Note: the PDK is modified. The flow below ran on ASAP7 with modified .lib files, in which the cells' delays, pin capacitances and power were randomly rescaled. The results are therefore not those of the original ASAP7. The other PDK files (.lef, .gds, wire RC) are unchanged.

## src/rtl/spi_pkg.sv

```systemverilog
// Shared definitions for the SPI memory master/slave pair: state encoding,
// frame geometry and the divider-width helper.
package spi_pkg;

    // Default frame geometry: 7-bit address + R/W bit, then one data byte.
    localparam int unsigned ADDR_W_DFLT = 7;
    localparam int unsigned DATA_W_DFLT = 8;
    localparam int unsigned CMD_BITS    = ADDR_W_DFLT + 1;
    localparam int unsigned FRAME_BITS  = CMD_BITS + DATA_W_DFLT;

    // Value of the R/W bit that marks a read.
    localparam logic RW_READ = 1'b1;

    // One-hot sequencer states.
    typedef enum logic [4:0] {
        ST_IDLE  = 5'b00001,
        ST_SETUP = 5'b00010,
        ST_SHIFT = 5'b00100,
        ST_DONE  = 5'b01000,
        ST_GAP   = 5'b10000
    } spi_state_t;

    // Width of the half-period divider counter; one spare bit so the
    // terminal count CLK_DIV-1 is always representable, even for CLK_DIV=1.
    function automatic int unsigned div_cnt_w(input int unsigned div);
        return $clog2(div) + 1;
    endfunction

endpackage

```

## src/rtl/spi_clk_gen.sv

```systemverilog
// Half-period divider for the SPI clock. While en is high it counts CLK_DIV
// system clocks per phase and flags the end of a low phase (rise_stb) or of
// a high phase (fall_stb). Dropping en returns it to the start of a low phase.
module spi_clk_gen
    import spi_pkg::*;
#(
    parameter int unsigned CLK_DIV = 4
) (
    input  logic clk,
    input  logic rst_n,
    input  logic en,
    output logic rise_stb,
    output logic fall_stb
);

    localparam int unsigned        CNT_W = div_cnt_w(CLK_DIV);
    localparam logic [CNT_W-1:0]   TERM  = CNT_W'(CLK_DIV - 1);

    logic [CNT_W-1:0] cnt_r;
    logic             phase_hi_r;
    logic             term_s;

    assign term_s   = (cnt_r == TERM);
    assign rise_stb = en & term_s & ~phase_hi_r;
    assign fall_stb = en & term_s & phase_hi_r;

    // Phase counter: reload at every phase boundary, restart low when disabled.
    always_ff @(posedge clk or negedge rst_n) begin
        if (!rst_n) begin
            cnt_r      <= {CNT_W{1'b0}};
            phase_hi_r <= 1'b0;
        end else if (!en) begin
            cnt_r      <= {CNT_W{1'b0}};
            phase_hi_r <= 1'b0;
        end else if (term_s) begin
            cnt_r      <= {CNT_W{1'b0}};
            phase_hi_r <= ~phase_hi_r;
        end else begin
            cnt_r      <= cnt_r + CNT_W'(1);
        end
    end

endmodule

```

## src/rtl/spi_master_ctrl.sv

```systemverilog
// System-clock-side SPI master for the memory slave. Takes one read/write
// request at a time and produces a complete frame:
//   address (MSB first), R/W bit, data byte.
// Reads capture spi_miso during the data byte and return it on rsp_rdata.
module spi_master_ctrl
    import spi_pkg::*;
#(
    parameter int unsigned CLK_DIV = 4,
    parameter int unsigned ADDR_W  = 7,
    parameter int unsigned DATA_W  = 8,
    parameter int unsigned CS_GAP  = 2
) (
    input  logic              clk,
    input  logic              rst_n,
    input  logic              req_valid,
    output logic              req_ready,
    input  logic              req_rw,
    input  logic [ADDR_W-1:0] req_addr,
    input  logic [DATA_W-1:0] req_wdata,
    output logic              rsp_valid,
    output logic [DATA_W-1:0] rsp_rdata,
    output logic              busy,
    output logic              spi_sclk,
    output logic              spi_cs_n,
    output logic              spi_mosi,
    input  logic              spi_miso
);

    // Frame geometry derived from the parameters.
    localparam int unsigned       TX_W     = ADDR_W + 1 + DATA_W;
    localparam int unsigned       BIT_W    = $clog2(TX_W) + 1;
    localparam logic [BIT_W-1:0]  LAST_BIT = BIT_W'(TX_W);
    localparam logic [BIT_W-1:0]  RX_FIRST = BIT_W'(ADDR_W + 1);

    // Chip-select gap between frames (CS_GAP is expected to be >= 1).
    localparam int unsigned       GAP_CLKS = CS_GAP * 2 * CLK_DIV;
    localparam int unsigned       GAP_W    = $clog2(GAP_CLKS + 1);
    localparam logic [GAP_W-1:0]  GAP_LAST = GAP_W'(GAP_CLKS - 1);

    spi_state_t        state_r;
    logic [TX_W-1:0]   tx_r;
    logic [DATA_W-1:0] rx_r;
    logic              rw_r;
    logic [BIT_W-1:0]  bit_cnt_r;
    logic [GAP_W-1:0]  gap_cnt_r;
    logic              sclk_r;
    logic              cs_n_r;
    logic              mosi_r;
    logic              rsp_valid_r;
    logic [DATA_W-1:0] rsp_rdata_r;

    logic              clk_en_s;
    logic              rise_stb_s;
    logic              fall_stb_s;

    // The divider only runs while chip select is asserted and the frame is live.
    assign clk_en_s = (state_r == ST_SETUP) || (state_r == ST_SHIFT);

    spi_clk_gen #(
        .CLK_DIV (CLK_DIV)
    ) u_clk_gen (
        .clk      (clk),
        .rst_n    (rst_n),
        .en       (clk_en_s),
        .rise_stb (rise_stb_s),
        .fall_stb (fall_stb_s)
    );

    assign req_ready = (state_r == ST_IDLE);
    assign busy      = ~req_ready;
    assign spi_sclk  = sclk_r;
    assign spi_cs_n  = cs_n_r;
    assign spi_mosi  = mosi_r;
    assign rsp_valid = rsp_valid_r;
    assign rsp_rdata = rsp_rdata_r;

    // Frame sequencer and datapath: accept, shift out/in, respond, hold CS gap.
    always_ff @(posedge clk or negedge rst_n) begin
        if (!rst_n) begin
            state_r     <= ST_IDLE;
            tx_r        <= {TX_W{1'b0}};
            rx_r        <= {DATA_W{1'b0}};
            rw_r        <= 1'b0;
            bit_cnt_r   <= {BIT_W{1'b0}};
            gap_cnt_r   <= {GAP_W{1'b0}};
            sclk_r      <= 1'b0;
            cs_n_r      <= 1'b1;
            mosi_r      <= 1'b0;
            rsp_valid_r <= 1'b0;
            rsp_rdata_r <= {DATA_W{1'b0}};
        end else begin
            rsp_valid_r <= 1'b0;
            case (state_r)
                ST_IDLE: begin
                    if (req_valid) begin
                        // Data field is forced to zero on reads so mosi
                        // stays low through the data phase.
                        tx_r      <= {req_addr, req_rw,
                                      (req_rw == RW_READ) ? {DATA_W{1'b0}} : req_wdata};
                        rw_r      <= req_rw;
                        rx_r      <= {DATA_W{1'b0}};
                        bit_cnt_r <= {BIT_W{1'b0}};
                        cs_n_r    <= 1'b0;
                        sclk_r    <= 1'b0;
                        mosi_r    <= req_addr[ADDR_W-1];
                        state_r   <= ST_SETUP;
                    end
                end
                ST_SETUP: begin
                    // First rising edge: bit 0 is always a command bit, no capture.
                    if (rise_stb_s) begin
                        sclk_r  <= 1'b1;
                        state_r <= ST_SHIFT;
                    end
                end
                ST_SHIFT: begin
                    if (rise_stb_s) begin
                        if (bit_cnt_r == LAST_BIT) begin
                            // Low phase of the last bit is over: close the frame.
                            // cs_n rises and rsp_valid pulses in the same cycle.
                            cs_n_r      <= 1'b1;
                            mosi_r      <= 1'b0;
                            rsp_valid_r <= 1'b1;
                            rsp_rdata_r <= (rw_r == RW_READ) ? rx_r : {DATA_W{1'b0}};
                            state_r     <= ST_DONE;
                        end else begin
                            sclk_r <= 1'b1;
                            if ((rw_r == RW_READ) && (bit_cnt_r >= RX_FIRST)) begin
                                rx_r <= {rx_r[DATA_W-2:0], spi_miso};
                            end
                        end
                    end else if (fall_stb_s) begin
                        sclk_r    <= 1'b0;
                        tx_r      <= {tx_r[TX_W-2:0], 1'b0};
                        mosi_r    <= tx_r[TX_W-2];
                        bit_cnt_r <= bit_cnt_r + BIT_W'(1);
                    end
                end
                ST_DONE: begin
                    gap_cnt_r <= {GAP_W{1'b0}};
                    state_r   <= ST_GAP;
                end
                ST_GAP: begin
                    if (gap_cnt_r == GAP_LAST) begin
                        gap_cnt_r <= {GAP_W{1'b0}};
                        state_r   <= ST_IDLE;
                    end else begin
                        gap_cnt_r <= gap_cnt_r + GAP_W'(1);
                    end
                end
                default: begin
                    state_r <= ST_IDLE;
                    cs_n_r  <= 1'b1;
                    sclk_r  <= 1'b0;
                    mosi_r  <= 1'b0;
                end
            endcase
        end
    end

endmodule

```

## config.mk

```make
export PLATFORM = asap7
export DESIGN_NAME = spi_master_ctrl
export DESIGN_NICKNAME = d
export VERILOG_FILES = /design/src/rtl/spi_pkg.sv /design/src/rtl/spi_clk_gen.sv /design/src/rtl/spi_master_ctrl.sv
export SDC_FILE = /design/constraint.sdc
export NUM_CORES = 1
export LEC_CHECK = 0
export BUFFER_PORTS_ARGS = -buffer_cell BUFx2_ASAP7_75t_R
export CORE_MARGIN = 1.5
export CORE_UTILIZATION = 40
export CORNER = TC
export DETAILED_ROUTE_END_ITERATION = 16
export MAX_ROUTING_LAYER = M5
export PLACE_DENSITY_LB_ADDON = 0.08
export SETUP_SLACK_MARGIN = 20.0
export SLEW_MARGIN = 10
export SYNTH_ARGS = -nofsm -noshare
export SYNTH_HDL_FRONTEND = slang
export SYNTH_SLANG_ARGS = --single-unit
export TC_NLDM_LIB_FILES = /design/modified/asap7sc7p5t_AO_RVT_TT_nldm_211120.lib /design/modified/asap7sc7p5t_INVBUF_RVT_TT_nldm_220122.lib /design/modified/asap7sc7p5t_OA_RVT_TT_nldm_211120.lib /design/modified/asap7sc7p5t_SIMPLE_RVT_TT_nldm_211120.lib /design/modified/asap7sc7p5t_SEQ_RVT_TT_nldm_220123.lib
```

## constraint.sdc

```tcl
# times in ps, capacitances in fF
create_clock -name clk -period 760 [get_ports clk]
set_input_delay 38 -clock clk [delete_from_list [all_inputs] [get_ports clk]]
set_output_delay 38 -clock clk [all_outputs]
set_load 1 [all_outputs]
```

## asap7_excerpts/config.mk

```make
# Some lines of asap7/config.mk
# A value set with ?= is a default, which the design's own settings replace.
export DONT_USE_CELLS          = *x1p*_ASAP7* *xp*_ASAP7*
export DONT_USE_CELLS          += SDF* ICG*
export PLACE_DENSITY ?= 0.60
export MIN_ROUTING_LAYER       ?= M2
export MIN_CLK_ROUTING_LAYER   ?= M4
export MAX_ROUTING_LAYER       ?= M7
```

## asap7_excerpts/tech.lef

```lef
# Some lines of asap7/lef/asap7_tech_1x_201209.lef
LAYER M1
  TYPE ROUTING ;
  DIRECTION VERTICAL ;
  PITCH 0.036 ;
  WIDTH 0.018 ;
END M1
LAYER M2
  TYPE ROUTING ;
  DIRECTION HORIZONTAL ;
  WIDTH 0.018 ;
  PITCH 0.045 0.036 ;
END M2
LAYER M3
  TYPE ROUTING ;
  DIRECTION VERTICAL ;
  PITCH 0.036 ;
  WIDTH 0.018 ;
END M3
LAYER M4
  TYPE ROUTING ;
  DIRECTION HORIZONTAL ;
  PITCH 0.048 ;
  WIDTH 0.024 ;
END M4
LAYER M5
  TYPE ROUTING ;
  DIRECTION VERTICAL ;
  PITCH 0.048 ;
  WIDTH 0.024 ;
END M5
LAYER M6
  TYPE ROUTING ;
  DIRECTION HORIZONTAL ;
  PITCH 0.064 ;
  WIDTH 0.032 ;
END M6
LAYER M7
  TYPE ROUTING ;
  DIRECTION VERTICAL ;
  PITCH 0.064 ;
  WIDTH 0.032 ;
  TYPE ROUTING ;
  DIRECTION VERTICAL ;
END M7
# Some lines of asap7/lef/asap7sc7p5t_28_R_1x_220121a.lef
SITE asap7sc7p5t
  CLASS CORE ;
  SIZE 0.054 BY 0.270 ;
END asap7sc7p5t
```

## asap7_excerpts/setRC.tcl

```tcl
# Some lines of asap7/setRC.tcl
# kohm/um and fF/um, for estimates until the routed wires are extracted.
set_layer_rc -layer M2 -resistance 4.62311E-02 -capacitance 1.84542E-01
set_layer_rc -layer M3 -resistance 3.63251E-02 -capacitance 1.53955E-01
set_layer_rc -layer M4 -resistance 2.03083E-02 -capacitance 1.89434E-01
set_layer_rc -layer M5 -resistance 1.93005E-02 -capacitance 1.71593E-01
set_layer_rc -layer M6 -resistance 1.18619E-02 -capacitance 1.76146E-01
set_layer_rc -layer M7 -resistance 1.25311E-02 -capacitance 1.47030E-01
set_wire_rc -signal -resistance 3.23151E-02 -capacitance 1.73323E-01
set_wire_rc -clock -resistance 5.13971E-02 -capacitance 1.44549E-01
```

## asap7_excerpts/modified/cells.lib

```liberty
/* Modified .lib (not the original ASAP7 values) */
/* An excerpt, not the whole library; the values are the modified ones that the flow read. It holds,
   for a selection of cell families, the type with the most instances after synthesis of the first
   run. It also covers part of the worst setup path after synthesis of the first run. Some of that
   path's arcs have their delay table, with only the index points near the path's slews and loads.
   Of an arc's conditions, only those that set its delay on the path are kept. The other tables are
   samples, cut to their first index points. All files have the units and conditions of the first.
   Everything else is left out. */
/* /design/modified/asap7sc7p5t_AO_RVT_TT_nldm_211120.lib (modified) */
library (asap7sc7p5t_AO_RVT_TT_nldm_211120) {
  delay_model : table_lookup;
  capacitive_load_unit (1,ff);
  leakage_power_unit : "1pW";
  time_unit : "1ps";
  voltage_unit : "1V";
  input_threshold_pct_fall : 50;
  input_threshold_pct_rise : 50;
  nom_voltage : 0.7;
  output_threshold_pct_fall : 50;
  output_threshold_pct_rise : 50;
  slew_lower_threshold_pct_fall : 10;
  slew_lower_threshold_pct_rise : 10;
  slew_upper_threshold_pct_fall : 90;
  slew_upper_threshold_pct_rise : 90;
  lu_table_template (delay_template_7x7_x1) {
    variable_1 : input_net_transition;
    variable_2 : total_output_net_capacitance;
  }
  power_lut_template (power_template_7x7_x1) {
    variable_1 : input_transition_time;
    variable_2 : total_output_net_capacitance;
  }
  cell (AO21x1_ASAP7_75t_R) {
    area : 0.08748;
    leakage_power () {
      value : 94.6397;
    }
    pin (Y) {
      direction : output;
      function : "(A1 * A2) + (B)";
      max_capacitance : 46.08;
      internal_power () {
        related_pin : "B";
        when : "(!A1 * !A2)";
        rise_power (power_template_7x7_x1) {
          index_1 ("5, 10");
          index_2 ("0.72, 1.44");
          values ( \
            "0.0849005, 0.0883058", \
            "0.0814061, 0.0846191" \
          );
        }
      }
    }
    pin (A1) {
      direction : input;
      capacitance : 0.828477;
    }
    pin (A2) {
      direction : input;
      capacitance : 0.84933;
    }
    pin (B) {
      direction : input;
      capacitance : 0.850398;
    }
  }
  cell (AO21x2_ASAP7_75t_R) {
    area : 0.10206;
    pin (Y) {
      direction : output;
      function : "(A1 * A2) + (B)";
      max_capacitance : 92.16;
      timing () {
        related_pin : "B";
        timing_sense : positive_unate;
        timing_type : combinational;
        when : "(!A1 * A2)";
        cell_fall (delay_template_7x7_x1) {
          index_1 ("20, 40");
          index_2 ("2.88, 5.76, 11.52");
          values ( \
            "32.0424, 37.6822, 47.5648", \
            "36.8347, 42.4339, 52.3465" \
          );
        }
      }
    }
    pin (A1) {
      direction : input;
      capacitance : 0.828945;
    }
    pin (A2) {
      direction : input;
      capacitance : 0.851982;
    }
    pin (B) {
      direction : input;
      capacitance : 0.852945;
    }
  }
}
/* /design/modified/asap7sc7p5t_INVBUF_RVT_TT_nldm_220122.lib (modified) */
library (asap7sc7p5t_INVBUF_RVT_TT_nldm_211120) {
  lu_table_template (delay_template_7x7_x1) {
    variable_1 : input_net_transition;
    variable_2 : total_output_net_capacitance;
  }
  cell (BUFx2_ASAP7_75t_R) {
    area : 0.0729;
    leakage_power () {
      value : 162.347;
    }
    pin (Y) {
      direction : output;
      function : "A";
      max_capacitance : 92.16;
    }
    pin (A) {
      direction : input;
      capacitance : 0.694563;
    }
  }
  cell (BUFx3_ASAP7_75t_R) {
    area : 0.08748;
    pin (Y) {
      direction : output;
      function : "A";
      max_capacitance : 92.16;
      timing () {
        related_pin : "A";
        timing_sense : positive_unate;
        timing_type : combinational;
        cell_fall (delay_template_7x7_x1) {
          index_1 ("10, 20");
          index_2 ("5.76, 11.52");
          values ( \
            "30.1613, 38.4353", \
            "34.6863, 42.7504" \
          );
        }
      }
    }
    pin (A) {
      direction : input;
      capacitance : 0.818467;
    }
  }
  cell (INVx1_ASAP7_75t_R) {
    area : 0.04374;
    leakage_power () {
      value : 33.7648;
    }
    pin (Y) {
      direction : output;
      function : "!A";
      max_capacitance : 46.08;
      timing () {
        related_pin : "A";
        timing_sense : negative_unate;
        timing_type : combinational;
        cell_fall (delay_template_7x7_x1) {
          index_1 ("40, 80, 160");
          index_2 ("0.72, 1.44");
          values ( \
            "15.6574, 21.0307", \
            "20.4819, 27.9871", \
            "26.5718, 36.8619" \
          );
        }
      }
    }
    pin (A) {
      direction : input;
      capacitance : 0.781109;
    }
  }
}
/* /design/modified/asap7sc7p5t_OA_RVT_TT_nldm_211120.lib (modified) */
library (asap7sc7p5t_OA_RVT_TT_nldm_211120) {
  lu_table_template (delay_template_7x7_x1) {
    variable_1 : input_net_transition;
    variable_2 : total_output_net_capacitance;
  }
  cell (OAI21x1_ASAP7_75t_R) {
    area : 0.11664;
    leakage_power () {
      value : 91.0553;
    }
    pin (Y) {
      direction : output;
      function : "(!A1 * !A2) + (!B)";
      max_capacitance : 46.08;
      timing () {
        related_pin : "B";
        timing_sense : negative_unate;
        timing_type : combinational;
        when : "(!A1 * A2)";
        cell_rise (delay_template_7x7_x1) {
          index_1 ("10, 20");
          index_2 ("0.72, 1.44");
          values ( \
            "7.90663, 9.59438", \
            "10.4628, 12.7676" \
          );
        }
      }
    }
    pin (A1) {
      direction : input;
      capacitance : 1.23476;
    }
    pin (A2) {
      direction : input;
      capacitance : 1.05727;
    }
    pin (B) {
      direction : input;
      capacitance : 1.38827;
    }
  }
}
/* /design/modified/asap7sc7p5t_SIMPLE_RVT_TT_nldm_211120.lib (modified) */
library (asap7sc7p5t_SIMPLE_RVT_TT_nldm_211120) {
  lu_table_template (delay_template_7x7_x1) {
    variable_1 : input_net_transition;
    variable_2 : total_output_net_capacitance;
  }
  power_lut_template (power_template_7x7_x1) {
    variable_1 : input_transition_time;
    variable_2 : total_output_net_capacitance;
  }
  cell (AND2x2_ASAP7_75t_R) {
    area : 0.08748;
    leakage_power () {
      value : 151.284;
    }
    pin (Y) {
      direction : output;
      function : "(A * B)";
      max_capacitance : 92.16;
    }
    pin (A) {
      direction : input;
      capacitance : 0.492993;
    }
    pin (B) {
      direction : input;
      capacitance : 0.536848;
    }
  }
  cell (AND3x1_ASAP7_75t_R) {
    area : 0.08748;
    pin (Y) {
      direction : output;
      function : "(A * B * C)";
      max_capacitance : 46.08;
      timing () {
        related_pin : "C";
        timing_sense : positive_unate;
        timing_type : combinational;
        cell_fall (delay_template_7x7_x1) {
          index_1 ("20, 40");
          index_2 ("1.44, 2.88, 5.76");
          values ( \
            "18.3088, 22.2108, 29.7008", \
            "22.7321, 26.7337, 34.2482" \
          );
        }
      }
    }
    pin (A) {
      direction : input;
      capacitance : 0.60155;
    }
    pin (B) {
      direction : input;
      capacitance : 0.564075;
    }
    pin (C) {
      direction : input;
      capacitance : 0.563336;
    }
  }
  cell (NAND2x1_ASAP7_75t_R) {
    area : 0.08748;
    leakage_power () {
      value : 75.7255;
    }
    pin (Y) {
      direction : output;
      function : "(!A) + (!B)";
      max_capacitance : 46.08;
      timing () {
        related_pin : "A";
        timing_sense : negative_unate;
        timing_type : combinational;
        cell_rise (delay_template_7x7_x1) {
          index_1 ("5, 10");
          index_2 ("0.72, 1.44, 2.88");
          values ( \
            "10.6884, 13.7415, 19.6965", \
            "12.4553, 15.6086, 21.5437" \
          );
        }
      }
    }
    pin (A) {
      direction : input;
      capacitance : 1.24763;
    }
    pin (B) {
      direction : input;
      capacitance : 1.24782;
    }
  }
  cell (NOR2x1_ASAP7_75t_R) {
    area : 0.08748;
    leakage_power () {
      value : 80.4215;
    }
    pin (Y) {
      direction : output;
      function : "(!A * !B)";
      max_capacitance : 46.08;
      timing () {
        related_pin : "A";
        timing_sense : negative_unate;
        timing_type : combinational;
        cell_rise (delay_template_7x7_x1) {
          index_1 ("5, 10, 20");
          index_2 ("0.72, 1.44");
          values ( \
            "7.97669, 10.388", \
            "9.26898, 11.6994", \
            "11.3208, 14.0251" \
          );
        }
      }
      internal_power () {
        related_pin : "B";
        rise_power (power_template_7x7_x1) {
          index_1 ("5, 10");
          index_2 ("0.72, 1.44, 2.88");
          values ( \
            "0.157376, 0.16046, 0.162676", \
            "0.152386, 0.157132, 0.158449" \
          );
        }
      }
    }
    pin (A) {
      direction : input;
      capacitance : 1.3218;
    }
    pin (B) {
      direction : input;
      capacitance : 1.34268;
    }
  }
  cell (OR3x1_ASAP7_75t_R) {
    area : 0.08748;
    leakage_power () {
      value : 101.75;
    }
    pin (Y) {
      direction : output;
      function : "(A) + (B) + (C)";
      max_capacitance : 46.08;
      timing () {
        related_pin : "B";
        timing_sense : positive_unate;
        timing_type : combinational;
        cell_fall (delay_template_7x7_x1) {
          index_1 ("20, 40");
          index_2 ("0.72, 1.44, 2.88");
          values ( \
            "29.7275, 33.1711, 38.8681", \
            "34.0285, 37.5141, 43.2579" \
          );
        }
      }
    }
    pin (A) {
      direction : input;
      capacitance : 0.804452;
    }
    pin (B) {
      direction : input;
      capacitance : 0.752164;
    }
    pin (C) {
      direction : input;
      capacitance : 0.752553;
    }
  }
  cell (TIEHIx1_ASAP7_75t_R) {
    area : 0.04374;
    leakage_power () {
      value : 0.911906;
    }
    pin (H) {
      direction : output;
      function : "1";
    }
  }
  cell (XNOR2x2_ASAP7_75t_R) {
    area : 0.16038;
    leakage_power () {
      value : 139.557;
    }
    pin (Y) {
      direction : output;
      function : "(A * B) + (!A * !B)";
      max_capacitance : 92.16;
      timing () {
        related_pin : "A";
        timing_sense : positive_unate;
        timing_type : combinational;
        when : "B";
        cell_rise (delay_template_7x7_x1) {
          index_1 ("5, 10");
          index_2 ("1.44, 2.88, 5.76");
          values ( \
            "24.3551, 28.4654, 35.524", \
            "25.6392, 29.7489, 36.809" \
          );
        }
      }
    }
    pin (A) {
      direction : input;
      capacitance : 1.01156;
    }
    pin (B) {
      direction : input;
      capacitance : 0.977962;
    }
  }
}
/* /design/modified/asap7sc7p5t_SEQ_RVT_TT_nldm_220123.lib (modified) */
library (asap7sc7p5t_SEQ_RVT_TT_nldm_220123) {
  lu_table_template (delay_template_7x7) {
    variable_1 : input_net_transition;
    variable_2 : total_output_net_capacitance;
  }
  power_lut_template (passive_power_template_7x1) {
    variable_1 : input_transition_time;
  }
  cell (DFFASRHQNx1_ASAP7_75t_R) {
    area : 0.37908;
    leakage_power () {
      value : 259.7;
    }
    pin (QN) {
      direction : output;
      function : "IQN";
      max_capacitance : 46.08;
      timing () {
        related_pin : "CLK";
        timing_sense : non_unate;
        timing_type : rising_edge;
        cell_rise (delay_template_7x7) {
          index_1 ("5, 10");
          index_2 ("0.72, 1.44, 2.88");
          values ( \
            "71.2875, 78.4969, 90.3522", \
            "73.6849, 80.8919, 92.7553" \
          );
        }
      }
    }
    pin (CLK) {
      direction : input;
      capacitance : 0.666575;
      internal_power () {
        when : "(!D * !RESETN * !SETN * !QN)";
        rise_power (passive_power_template_7x1) {
          index_1 ("5, 10");
          values ( \
            "0.285705, 0.282596" \
          );
        }
      }
    }
    pin (D) {
      direction : input;
      capacitance : 0.808818;
    }
    pin (RESETN) {
      direction : input;
      capacitance : 1.0653;
    }
    pin (SETN) {
      direction : input;
      capacitance : 1.55441;
    }
    ff (IQN,IQNN) {
      clear : "!SETN";
      clocked_on : "CLK";
      next_state : "!D";
      preset : "!RESETN";
    }
  }
}
```

Results with the modified .lib:
==> Yosys cells after proc, flatten, opt, wreduce, memory -nomap -nowiden <==
Cells that the tools add are included.
{ "totals": {"output_inout_bits": 14, "ff_bits": 55, "word_cells": 103} }
{ "classes": {"n_eq_ne": 21, "mux": 44, "n_reduce_logical": 14, "bitwise": 7, "n_addsub": 3, "order_cmp": 1} }
{ "ops": {"columns": ["op", "n"], "rows": [
  ["8-bit two-way mux", 6],
  ["15-bit two-way mux", 3],
  ["5-bit two-way mux", 9],
  ["15-bit one-hot mux with 2 select lines", 1],
  ["5-bit one-hot mux with 5 select lines", 1],
  ["5-bit one-hot mux with 2 select lines", 2],
  ["1-bit two-way mux", 16],
  ["2-bit != test, second input constant", 8],
  ["8-bit one-hot mux with 2 select lines", 1],
  ["5-bit AND reduction", 3],
  ["4-bit AND reduction", 3],
  ["5-bit by 1-bit adder with 5-bit output, second input constant", 2],
  ["5-bit by 4-bit == test with 1-bit output, second input constant", 2],
  ["5-bit == test, second input constant", 2],
  ["3-bit two-way mux", 2],
  ["3-bit != test, second input constant", 2],
  ["1-bit one-hot mux with 3 select lines", 2],
  ["5-bit by 1-bit == test with 1-bit output, second input constant", 1],
  ["5-bit by 2-bit == test with 1-bit output, second input constant", 1],
  ["5-bit by 3-bit == test with 1-bit output, second input constant", 1],
  ["5-bit by 4-bit greater-or-equal comparator with 1-bit output, second input constant", 1],
  ["2-bit by 1-bit != test with 1-bit output, second input constant", 2],
  ["1-bit NOT", 4],
  ["1-bit one-hot mux with 4 select lines", 1],
  ["other kinds (11)", 14]
]} }

==> Logic depth before layout (Yosys ltp) <==
Gate-level depths: netlist of the first run.
{ "depth": {"word_depth": 7, "depth_mapped": 9} }

==> Cells and area by module <==
From an unflattened synthesis of the first run, not the netlist that was laid out.
{ "unflattened": {"cells_unflattened": 301, "hier_area_um2": 43.696} }
{ "by_module_without_submodules": {"columns": ["mod", "seq_area_each_um2", "n_inst", "cells_each", "area_each_um2"], "rows": [
  ["spi_master_ctrl", 19.333, 1, 283, 40.809],
  ["spi_clk_gen", 1.516, 1, 18, 2.887]
]} }

==> Worst setup path before layout of the first run <==
Ideal clock, no wire load.
{ "synth_timing": {"kind": "reg2reg", "from": "register state_r[1]", "to": "register rx_r[6]", "n_path_buf": 3, "path_slack_ps": 378.3, "t_required_ps": 722.9, "stages_incl_launch_ff": 10, "arrival_ps": 344.6, "cell_sequence": "DFFASRHQNx1 INVx1 OR5x1 BUFx3 AO21x2 AND3x1 BUFx6f BUFx6f OR3x1 OAI21x1"} }
{ "synth_via": {"elab_chain_len": 6} }
{ "synth_lines": {"columns": ["item", "line_no", "text"], "rows": [
  ["start, declared", "spi_master_ctrl.sv:40", "spi_state_t state_r;"],
  ["start signal, assigned", "spi_master_ctrl.sv:80", "state_r <= ST_IDLE;"],
  ["start signal, assigned", "spi_master_ctrl.sv:106", "state_r <= ST_SETUP;"],
  ["start signal, assigned", "spi_master_ctrl.sv:113", "state_r <= ST_SHIFT;"],
  ["5-bit by 2-bit == test with 1-bit output or 5-bit by 3-bit == test with 1-bit output (tied branches)", "spi_master_ctrl.sv:57, spi_master_ctrl.sv:93", null],
  ["1-bit logical OR", "spi_master_ctrl.sv:57", "assign clk_en_s = (state_r == ST_SETUP) || (state_r == ST_SHIFT);"],
  ["1-bit AND (2 in a row)", "spi_clk_gen.sv:24", "assign rise_stb = en & term_s & ~phase_hi_r;"],
  ["2-bit != test (no source line)", null, null],
  ["5-bit AND reduction (no source line)", null, null],
  ["end signal, assigned", "spi_master_ctrl.sv:82", "rx_r <= {DATA_W{1'b0}};"],
  ["end signal, assigned", "spi_master_ctrl.sv:101", "rx_r <= {DATA_W{1'b0}};"],
  ["end signal, assigned", "spi_master_ctrl.sv:129", "rx_r <= {rx_r[DATA_W-2:0], spi_miso};"],
  ["end, declared", "spi_master_ctrl.sv:42", "logic [DATA_W-1:0] rx_r;"]
]} }
Several ways; a longest one is shown, not always the timed one.
A chain may end at the register's enable or synchronous reset.

==> Worst setup path in the final report of the first run <==
{ "layout_timing": {"from": "register state_r[2]", "to": "register tx_r[2]"} }
{ "layout_via": {"elab_chain_len": 6} }
{ "layout_lines": {"columns": ["item", "line_no", "text"], "rows": [
  ["5-bit by 2-bit == test with 1-bit output or 5-bit by 3-bit == test with 1-bit output (tied branches)", "spi_master_ctrl.sv:57, spi_master_ctrl.sv:93", null],
  ["1-bit logical OR", "spi_master_ctrl.sv:57", null],
  ["1-bit AND", "spi_clk_gen.sv:24, spi_clk_gen.sv:25", null],
  ["1-bit AND, on equally long branches", "spi_clk_gen.sv:25, spi_clk_gen.sv:24", null],
  ["2-bit != test (no source line)", null, null],
  ["4-bit AND reduction (no source line)", null, null],
  ["end signal, assigned", "spi_master_ctrl.sv:81", "tx_r <= {TX_W{1'b0}};"],
  ["end signal, assigned", "spi_master_ctrl.sv:98", "tx_r <= {req_addr, req_rw,"],
  ["end signal, assigned", "spi_master_ctrl.sv:134", "tx_r <= {tx_r[TX_W-2:0], 1'b0};"],
  ["end, declared", "spi_master_ctrl.sv:41", "logic [TX_W-1:0] tx_r;"]
]} }
Several ways; a longest one is shown, not always the timed one.

==> The excerpt's cells in the synthesized netlist of the first run <==
{ "synth_cell_usage": {"columns": ["cell_type", "n", "area_um2"], "rows": [
  ["DFFASRHQNx1", 55, 20.849],
  ["INVx1", 37, 1.618],
  ["NOR2x1", 32, 2.799],
  ["AO21x1", 30, 2.624],
  ["OR3x1", 22, 1.925],
  ["OAI21x1", 21, 2.449],
  ["BUFx2", 9, 0.656],
  ["AND2x2", 7, 0.612],
  ["AND3x1", 5, 0.437],
  ["NAND2x1", 4, 0.350],
  ["BUFx3", 3, 0.262],
  ["XNOR2x2", 2, 0.321],
  ["AO21x2", 1, 0.102],
  ["TIEHIx1", 1, 0.044],
  ["types not in the excerpt (16)", 57, 6.415],
  ["all cells", 286, 41.466]
]} }

==> Slew, load and delay along the worst setup path after synthesis of the first run <==
Ideal clock, no wire load.
{ "synth_path_start": {"kind": "reg2reg", "launch_clock_arrival_ps": 0.0} }
{ "synth_arcs": {"columns": ["cell_type", "arc", "edge_in_out", "in_slew_ps", "fanout", "output_load_fF", "arc_delay_ps", "out_arrival_ps"], "rows": [
  ["DFFASRHQNx1", "CLK->QN", "rise->rise", 0.0, 5, 2.77, 87.1, 87.1],
  ["INVx1", "A->Y", "rise->fall", 53.3, 2, 1.10, 20.5, 107.6],
  ["OR5x1", "D->Y", "fall->fall", 22.8, 1, 0.82, 47.0, 154.6],
  ["BUFx3", "A->Y", "fall->fall", 16.5, 8, 7.41, 35.5, 190.0],
  ["AO21x2", "B->Y", "fall->fall", 26.2, 4, 4.24, 36.2, 226.2],
  ["AND3x1", "C->Y", "fall->fall", 20.2, 1, 1.56, 18.7, 244.9],
  ["BUFx6f", "A->Y", "fall->fall", 11.1, 7, 6.08, 25.5, 270.4],
  ["BUFx6f", "A->Y", "fall->fall", 14.4, 10, 11.17, 31.0, 301.4],
  ["OR3x1", "B->Y", "fall->fall", 21.6, 1, 1.39, 33.3, 334.7],
  ["OAI21x1", "B->Y", "fall->rise", 16.7, 1, 0.81, 9.9, 344.6]
]} }
{ "synth_path_end": {"arrival_ps": 344.6, "t_required_ps": 722.9, "path_slack_ps": 378.3} }

Results with the modified .lib:
==> run metrics, run 1 <==
area of the mapped netlist about 41 um2; DP Wirelength 525 um; Logic pwr share 0.393; TritonRoute pass-1 iters 4; P_leak 0.0307 uW; Synth cell types 30; Synth area leader DFFASRHQNx1; Slew Viols, Final 0; clk slew on worst S/H paths 75 ps; CTS root buffer BUFx2; post-synthesis async set-or-reset flop share 1.00; Pint 141 uW; placed instance area 47.2 um2; DRT antenna net count 0; die area approximately 170 um2; GRT Total Usage 0.0726; fraction of layout cells with a size suffix above 1 0.285; Bufs on Longest Clock Path 2; final worst setup slack 301 ps; vias per cell 6.03; Slew @ Worst Pin ~240 ps; Max-slew headroom 0.240; Most used DFF post-synth DFFASRHQNx1; TritonCTS Buffers 5; type of the worst min-delay path input pin to flop; Core Area 101 um2; Routed WL per cell around 1.6 um; VDD IR-drop max a little over 2 mV; final wirelength 769 um; synth top area cells DFFASRHQNx1, NOR2x1, AO21x1; total grt overflow 0; register area share after synthesis 0.503; total number of H-tree levels 2; total power 258 uW; RD Place Congestion 0.532; status complete, no violations; Max Cap Viol 0; #FFs+latches synth 55; startpoint types flop; final instance area roughly 50 um2; Switch Pwr about 120 uW; Initial Util 0.409; clk_skew 10.7 ps; largest net degree at the start of global routing 34; CTS tree built; DRC 0; Clk pwr share 0.175; # resized after CTS 0; vias in the first global route 2663; clock sink count 55; Inserted Diodes 0; DP Cell Count 434; sequential group share of total power 0.432; initial DRC count 108; final hold violations 0; post-synth top area share 0.503; yosys warns 1; Worst Path Required 825 ps; vias 2838; io pins 34; Die H ~13 um; Worst-Skew Late Latency 86 ps; worst path arrival time 524 ps; first-pass GRT wire length between 1000 and 1500 um; Max Fclk 2180 MHz; switch share 0.453; Post-CTS Setup Bufs 0; setup violators final 0; # rows 37; I/O Buffers 33; Max Fanout on Critical Path 31; final std cells w/o fill 471; Tcrit/Tclk final 0.604; Final nets 416; P&R area growth vs syn 20.6%; min Tclk post-route 459 ps; CTS Hold Bufs 28; RSZ-0062 raised after global routing no; Synth Instances roughly 290; setup_tns 0 ps; Avg Cell Area, Syn between 0.1 and 0.15 um2; Die W ~13 um; WS Path Type flop to flop; Pwr Density 5160 nW/um2; crit end category flop; Post-Place Setup Slack 319 ps
[power groups by stage]
stage | combinational [uW] | clock [uW] | sequential [uW]
after detailed placement | 99.1 | 0 | 114
after global placement | 99.0 | 0 | 114
final | 101 | 45.1 | 111
after CTS | 102 | 46.1 | 111
after floorplan | 95.1 | 0 | 108
after global routing | 108 | 48.9 | 113
[path summary, 6_finish.rpt]
check	slack [ps]	to	start	cells after the start
max in group asynchronous	636	rx_r[2]	rst_n	5
min reg2reg	73	rx_r[2]	rx_r[1]	1
min	7	tx_r[7]	req_wdata[7]	4
min in group asynchronous	16	state_r[0]	rst_n	5
max reg2reg	301	tx_r[2]	state_r[2]	6
max	301	tx_r[2]	state_r[2]	6
[synthesized netlist by cell type, types with 2 or more instances]
master,count
BUFx2,9
OA211x2,7
AND2x2,7
BUFx3,3
AND5x1,5
INVx1,37
OA21x2,7
OR5x1,2
OR3x1,22
BUFx6f,3
AOI21x1,4
AO32x1,2
XNOR2x2,2
OR4x1,5
AND3x1,5
OR2x2,14
AO21x1,30
NOR2x1,32
DFFASRHQNx1,55
OAI21x1,21
NOR3x1,2
NAND2x1,4
[logic make-up (layout without fill, tap and decap cells)]
family	Yosys count	count (layout)	share of synthesized area
flops	55	55	0.503
simple gates	99	99	0.219
compound gates	74	74	0.188
xor+xnor	4	4	0.0158
buf+inv	53	110	0.0731
other cells	1	55	0.00105
[cells in the final DEF (no fill, tap or decap), drive strengths merged]
cell and count:
AO32 2, AOI21 4, AO31 1, DFFASRHQN 55, AND4 1, AO21 31
AND3 5, OAI22 1, XOR2 1, OA211 7, OA21 7, OR4 5
AND2 7, OR5 2, OAI21 21, OR2 14, NOR3 2, NAND2 4
BUF 72, XNOR2 3, INV 38, TIEHI 55, NOR2 32, AND5 5
OR3 22
[layout make-up]
cell class | instances | area [um2]
timing repair buffer | 64 | 4.71
clock buffer | 8 | 0.671
sequential | 55 | 20.8
tie | 55 | 2.41
multi-input combinational | 177 | 17.5
inverter | 38 | 1.68
tap | 74 | 2.16
fill | 588 | 51.4
[routing by layer]
metal	track usage	up-vias	routed length (um)
M7	-	-	0
M6	-	0	0
M5	0.0191	0	29
M4	0.0166	28	59
M3	0.104	121	364
M2	0.134	1573	315
M1	-	1116	-
[metrics by stage]
step / hold slack [ps] / utilization
2_1_floorplan: 0.932 / -
5_1_grt: 2.32 / 0.493
3_5_place_dp: 64.1 / 0.466
3_3_place_gp: 63.3 / 0.466
6_report: 6.64 / 0.493
4_1_cts: 0.313 / 0.492
[sequential cells by signal, summed over array words and instances (netlist names)]
| register | cells |
|---|---|
| rsp_valid | 1 |
| bit_cnt_r | 5 |
| u_clk_gen.cnt_r | 3 |
| rsp_rdata | 8 |
| spi_mosi | 1 |
| u_clk_gen.phase_hi_r | 1 |
| gap_cnt_r | 5 |
| spi_sclk | 1 |
| tx_r | 15 |
| rw_r | 1 |
| rx_r | 8 |
| state_r | 5 |
| spi_cs_n | 1 |
[worst max-delay path: stages, from the launching register on]
cell         delay, ps
DFFASRHQNx1        125
INVx1               21
AND5x1              76
AND3x1              39
AO31x2              92
OA211x2             52
OR2x2               19
Note: power is estimated with default switching activity, not from simulation.
==> run 2, diff against run 1 <==
clock period = 380 ps   (was 760 ps; I/O delays follow)
Results with the modified .lib:
==> run 2 against run 1 <==
Sequential cell count did not move; global-route usage is 0.49 points higher; first-iteration DRC count decreased by 12%; fmax up 24%; largest cell class unchanged.
==> run metrics, run 2 (synthesis results as in run 1) <==
commonest non-fill, non-tap cell in the layout BUFx2; Post-Place Setup Slack 8.80 ps (-310 ps); M4 wire len 59 um (unchanged); TritonCTS Buffers 5 (unchanged); clk slew on worst S/H paths 86 ps (+10 ps); P_leak 0.0407 uW (+32%); final wirelength 839 um (+9.1%); Slew Viols, Final 0 (unchanged); Bufs on Longest Clock Path 2 (unchanged); most frequent cells in the layout BUFx2, DFFASRHQNx1, TIEHIx1, INVx1, AO21x1; io pins 34 (unchanged); vias 3069 (+8.1%); GRT Total Usage 0.0775 (+0.00491); TritonRoute pass-1 iters 3 (-1); VDD IR-drop max 4.29 mV (+110%); WS Path Type flop to flop; DRC 0 (unchanged); RSZ-0062 raised after global routing yes; M3 wire length 389 um (+6.9%); worst path arrival time 435 ps (-89 ps); P&R area growth vs syn 33.1%; fraction of layout cells with a size suffix above 1 0.383 (+0.0988); final hold violations 0 (unchanged); Worst Setup SP state_r[4]; Max Cap Viol 0 (unchanged); min Tclk post-route 371 ps (-88.6 ps); first-pass GRT wire length 1390 um (+6.9%); M2 WL 370 um (+17%); DRT antenna net count 0 (unchanged); Die W 13.2 um (unchanged); total number of H-tree levels 2 (unchanged); Max Fanout on Critical Path 7 (-77%); max reg flops 15 (unchanged); # rows 37 (unchanged); R2R Path Start state_r[4]; vias per cell 5.90 (-2.1%); Min-Delay Startpoint req_wdata[3]; # fillers 591 (+0.51%); Slew @ Worst Pin 91.5 ps (-152 ps); Max-slew headroom 0.714 (+0.474); final worst setup slack 9.45 ps (-291 ps); Pwr Density 10400 nW/um2 (+100%); clk_skew 13.3 ps (+2.65 ps); Biggest register tx_r; Routed WL per cell 1.61 um (-1.2%); crit end category flop; largest net degree at the start of global routing 35 (+2.9%); I/O Buffers 33 (unchanged); max layer used M5; type of the worst min-delay path input pin to flop; total grt overflow 0 (unchanged); startpoint types flop; Worst Path Required 444 ps (-381 ps); initial DRC count 95 (-12%); Initial Util 0.409 (unchanged); vias in the first global route 2863 (+7.5%); RD Place Congestion 0.561 (+5.5%); setup_tns 0 ps (unchanged); Tcrit/Tclk final 0.975 (+0.371); total power 574 uW (+120%); Worst-Skew Late Latency 90 ps (+4 ps); die area 174 um2 (unchanged); setup violators final 0 (unchanged); Final nets 465 (+12%); DP Wirelength 571 um (+8.7%); Max Fclk 2700 MHz (+24%); status complete, no violations; Core Area 101 um2 (unchanged); Inserted Diodes 0 (unchanged); clock sink count 55 (unchanged); CTS root buffer BUFx2; Die H 13.2 um (unchanged); CTS tree built
run 2: cell count changes in the layout (fill, tap and decap cells not counted), sizes merged:
cell,previous run,this run
INV,38,41
BUF,72,117
OR3,22,23
run 2: metal layers:
metal	track usage	up-vias
M5	0.0157	0
M7	-	-
M2	0.151	1692
M1	-	1215
M3	0.109	140
M6	-	0
M4	0.0166	22
run 2: through the flow:
step	cells	util	instance area, um2	hold slack, ps
global placement	452	0.483	49.0	45.0
global route	520	0.544	55.2	0.776
detailed placement	452	0.483	49.0	44.3
CTS	514	0.537	54.5	0.748
floorplan	340	-	44.0	-18.1
finish	520	0.544	55.2	4.43
run 2: worst paths after layout:
path	slack (ps)	to	depth (start not counted)
max	9	bit_cnt_r[1]	7
min	4	tx_r[3]	5
max reg2reg	9	bit_cnt_r[1]	7
min reg2reg	70	rx_r[2]	1
max in group asynchronous	269	spi_cs_n	6
min in group asynchronous	10	rw_r	6
run 2: worst max-delay path: stages (launching register included):
cell,delay (ps)
DFFASRHQNx1,107
INVx1,22
OR5x1,63
AO21x2,36
AO31x2,39
BUFx12f,40
AOI21x1,15
AO21x1,18
run 2: where the power goes:
| part | switching [uW] | leakage [uW] | internal, uW |
|---|---|---|---|
| logic | 151 | 0.0326 | 115 |
| clock network | 75.6 | 0.000608 | 15.5 |
| registers | 37.1 | 0.00747 | 180 |
| total | 264 | 0.0407 | 310 |
run 2: repair_timing:
item / CTS / global route
gates cloned: 1 / 1
pin swaps: 1 / 3
hold buffers: 46 / 4
setup buffers: 7 / 1
endpoints found under the hold margin: 65 / 4
setup endpoints to repair: 33 / 29
run 2: area by class of cell:
| class | instances | area, um2 | share of cell area |
|---|---|---|---|
| inverters | 38 | 1.71 | 0.0309 |
| tie cells | 55 | 2.41 | 0.0436 |
| clock buffers | 5 | 0.365 | 0.00661 |
| repair buffers | 112 | 9.32 | 0.169 |
| clock inverters | 3 | 0.262 | 0.00476 |
| flip-flops and latches | 55 | 20.8 | 0.378 |
| well taps | 74 | 2.16 | 0.0391 |
| multi-input cells | 178 | 18.1 | 0.328 |
==> run 3, diff against run 2 <==
--- a/config.mk
+++ b/config.mk
@@ -12,5 +12,5 @@
 export DETAILED_ROUTE_END_ITERATION = 16
 export MAX_ROUTING_LAYER = M5
-export PLACE_DENSITY_LB_ADDON = 0.08
+export PLACE_DENSITY = 0.72
 export SETUP_SLACK_MARGIN = 20.0
 export SLEW_MARGIN = 10
==> constraint.sdc (replaced) <==
# times in ps, capacitances in fF
create_clock -name clk -period 380 [get_ports clk]
set_input_delay 19 -clock clk [delete_from_list [all_inputs] [get_ports clk]]
set_output_delay 19 -clock clk [all_outputs]
set_load 2 [all_outputs]
Results with the modified .lib:
==> run 3 against run 2 <==
Register-to-register slack gained 12 ps; wire length shrank 1.5%; via count grew 2.1%; global-route usage shrank 0.22 points; sequential share of layout area grew 0.16 points; first-iteration DRC count shrank 42%; critical path depth is the same.
==> run metrics, run 3 (synthesis results as in run 1) <==
status complete, no violations; clk_skew 11.6 ps (-1.74 ps); Slew Viols, Final 0 (unchanged); Routed WL per cell 1.60 um (-0.79%); worst path bufs/invs 2 (unchanged); io pins 34 (unchanged); total number of H-tree levels 2 (unchanged); WS Path Type flop to flop; final hold violations 0 (unchanged); # rows 37 (unchanged); setup_tns 0 ps (unchanged); Final nets 461 (-0.86%); cell chain of the critical path INVx1 > OR5x1 > AO21x2 > BUFx6f > AO31x2 > OA211x2 > OR2x2; VDD IR-drop max 4.04 mV (-6.0%); most frequent cells in the layout BUFx2, DFFASRHQNx1, TIEHIx1, INVx1, NOR2x1; Max Fanout on Critical Path 8 (+1); Die H 13.2 um (unchanged); I/O Buffers 33 (unchanged); vias per cell 6.07 (+2.9%); Max Cap Viol 0 (unchanged); CTS root buffer BUFx2; Biggest register tx_r; Pwr Density 10800 nW/um2 (+3.7%); initial DRC count 55 (-42%); setup violators final 0 (unchanged); startpoint types flop; clock sink count 55 (unchanged); Slew @ Worst Pin 136 ps (+44.2 ps); Max stage delay on crit path 108 ps (+2 ps); Worst Path Required 473 ps (+29 ps); largest net degree at the start of global routing 21 (-40%); setup slack, reg-to-reg 21 ps (+12 ps); max reg flops 15 (unchanged); Tcrit/Tclk final 0.944 (-0.0313); min Tclk post-route 359 ps (-11.9 ps); DRC 0 (unchanged); placed instance area 49.2 um2 (+0.54%); type of the worst min-delay path input pin to asynchronous set/reset pin; DRT antenna net count 0 (unchanged); commonest non-fill, non-tap cell in the layout BUFx2; Max Fclk 2790 MHz (+3.3%); Initial Util 0.409 (unchanged); fraction of layout cells with a size suffix above 1 0.369 (-0.0146); Bufs on Longest Clock Path 2 (unchanged); Die W 13.2 um (unchanged); TritonCTS Buffers 5 (unchanged); P&R area growth vs syn 32.5%; RD Place Congestion 0.584 (+4.1%); Crit-path slowest cell DFFASRHQNx1; vias in the first global route 3002 (+4.9%); crit end category flop; Inserted Diodes 0 (unchanged); Core Area 101 um2 (unchanged); vias 3133 (+2.1%); RSZ-0062 raised after global routing yes; total grt overflow 0 (unchanged); DP Wirelength 574 um (+0.56%); final wirelength 826 um (-1.5%); P_leak 0.0401 uW (-1.4%); die area 174 um2 (unchanged); Crit path max-delay family compound AO/OA/AOI/OAI gates; TritonRoute pass-1 iters 4 (+1); final instance area 54.9 um2 (-0.42%); Worst-Skew Late Latency 86 ps (-4 ps); clk slew on worst S/H paths 81 ps (-5 ps); first-pass GRT wire length 1360 um (-1.9%); Max-slew headroom 0.576 (-0.138); CTS tree built; worst path arrival time 451 ps (+17 ps); GRT Total Usage 0.0754 (-0.00216)
==> run 3: cell type report <==
class	instances	area, um2
clock buffer	7	0.875
clock inverter	1	0.0729
fill	544	46.5
inverter	38	1.72
multi-input combinational	179	18.3
sequential	55	20.8
tap	74	2.16
tie	55	2.41
timing repair buffer	107	8.57
==> run 3: worst min-delay path: stages <==
cell and delay, ps:
BUFx2 17, BUFx2 20, BUFx2 21, BUFx3 24, BUFx3 54
==> run 3: worst paths after layout <==
path / start / endpoint / cells after the start
setup / recovery: state_r[1] / tx_r[1] / 7
hold / removal: rst_n / bit_cnt_r[2] / 5
setup reg to reg: state_r[1] / tx_r[1] / 7
hold reg to reg: rx_r[3] / rx_r[4] / 1
max in group asynchronous: rst_n / spi_cs_n / 5
min in group clk: req_addr[4] / tx_r[13] / 5
==> run 3: per-layer routing <==
metal	vias to the layer above	wire (um)	global-route usage
M7	-	0	-
M6	0	0	-
M5	0	29	0.0173
M4	28	77	0.0130
M3	164	415	0.120
M2	1729	304	0.132
M1	1212	-	-
==> run 3: metrics by stage <==
| stage | cells | setup WS [ps] | power, uW | hold WS (ps) | util |
|---|---|---|---|---|---|
| final | 516 | 21.4 | 593 | 1.69 | 0.542 |
| after global routing | 516 | 6.80 | 614 | 1.64 | 0.542 |
| after CTS | 512 | 14.7 | 583 | 0.701 | 0.535 |
| after detailed placement | 455 | 19.5 | 452 | 28.0 | 0.485 |
| after global placement | 455 | 25.9 | 448 | 26.5 | 0.485 |
| after floorplan | 340 | 4.02 | 412 | -18.1 | - |
==> run 3: report_power, final <==
part / internal, uW / leakage, uW / switching, uW / total, uW
Sequential: 180 / 0.00747 / 34.5 / 214
Clock: 37.8 / 0.00139 / 70.9 / 109
Combinational: 114 / 0.0312 / 157 / 270
==> run 3: what timing repair did <==
action	4_1_cts	5_1_grt
gates cloned	1	2
hold buffers	42	1
endpoints found under the setup margin	31	31
setup buffers	6	1
gates resized for setup	7	7
pin swaps	2	8
hold endpoints to repair	80	1
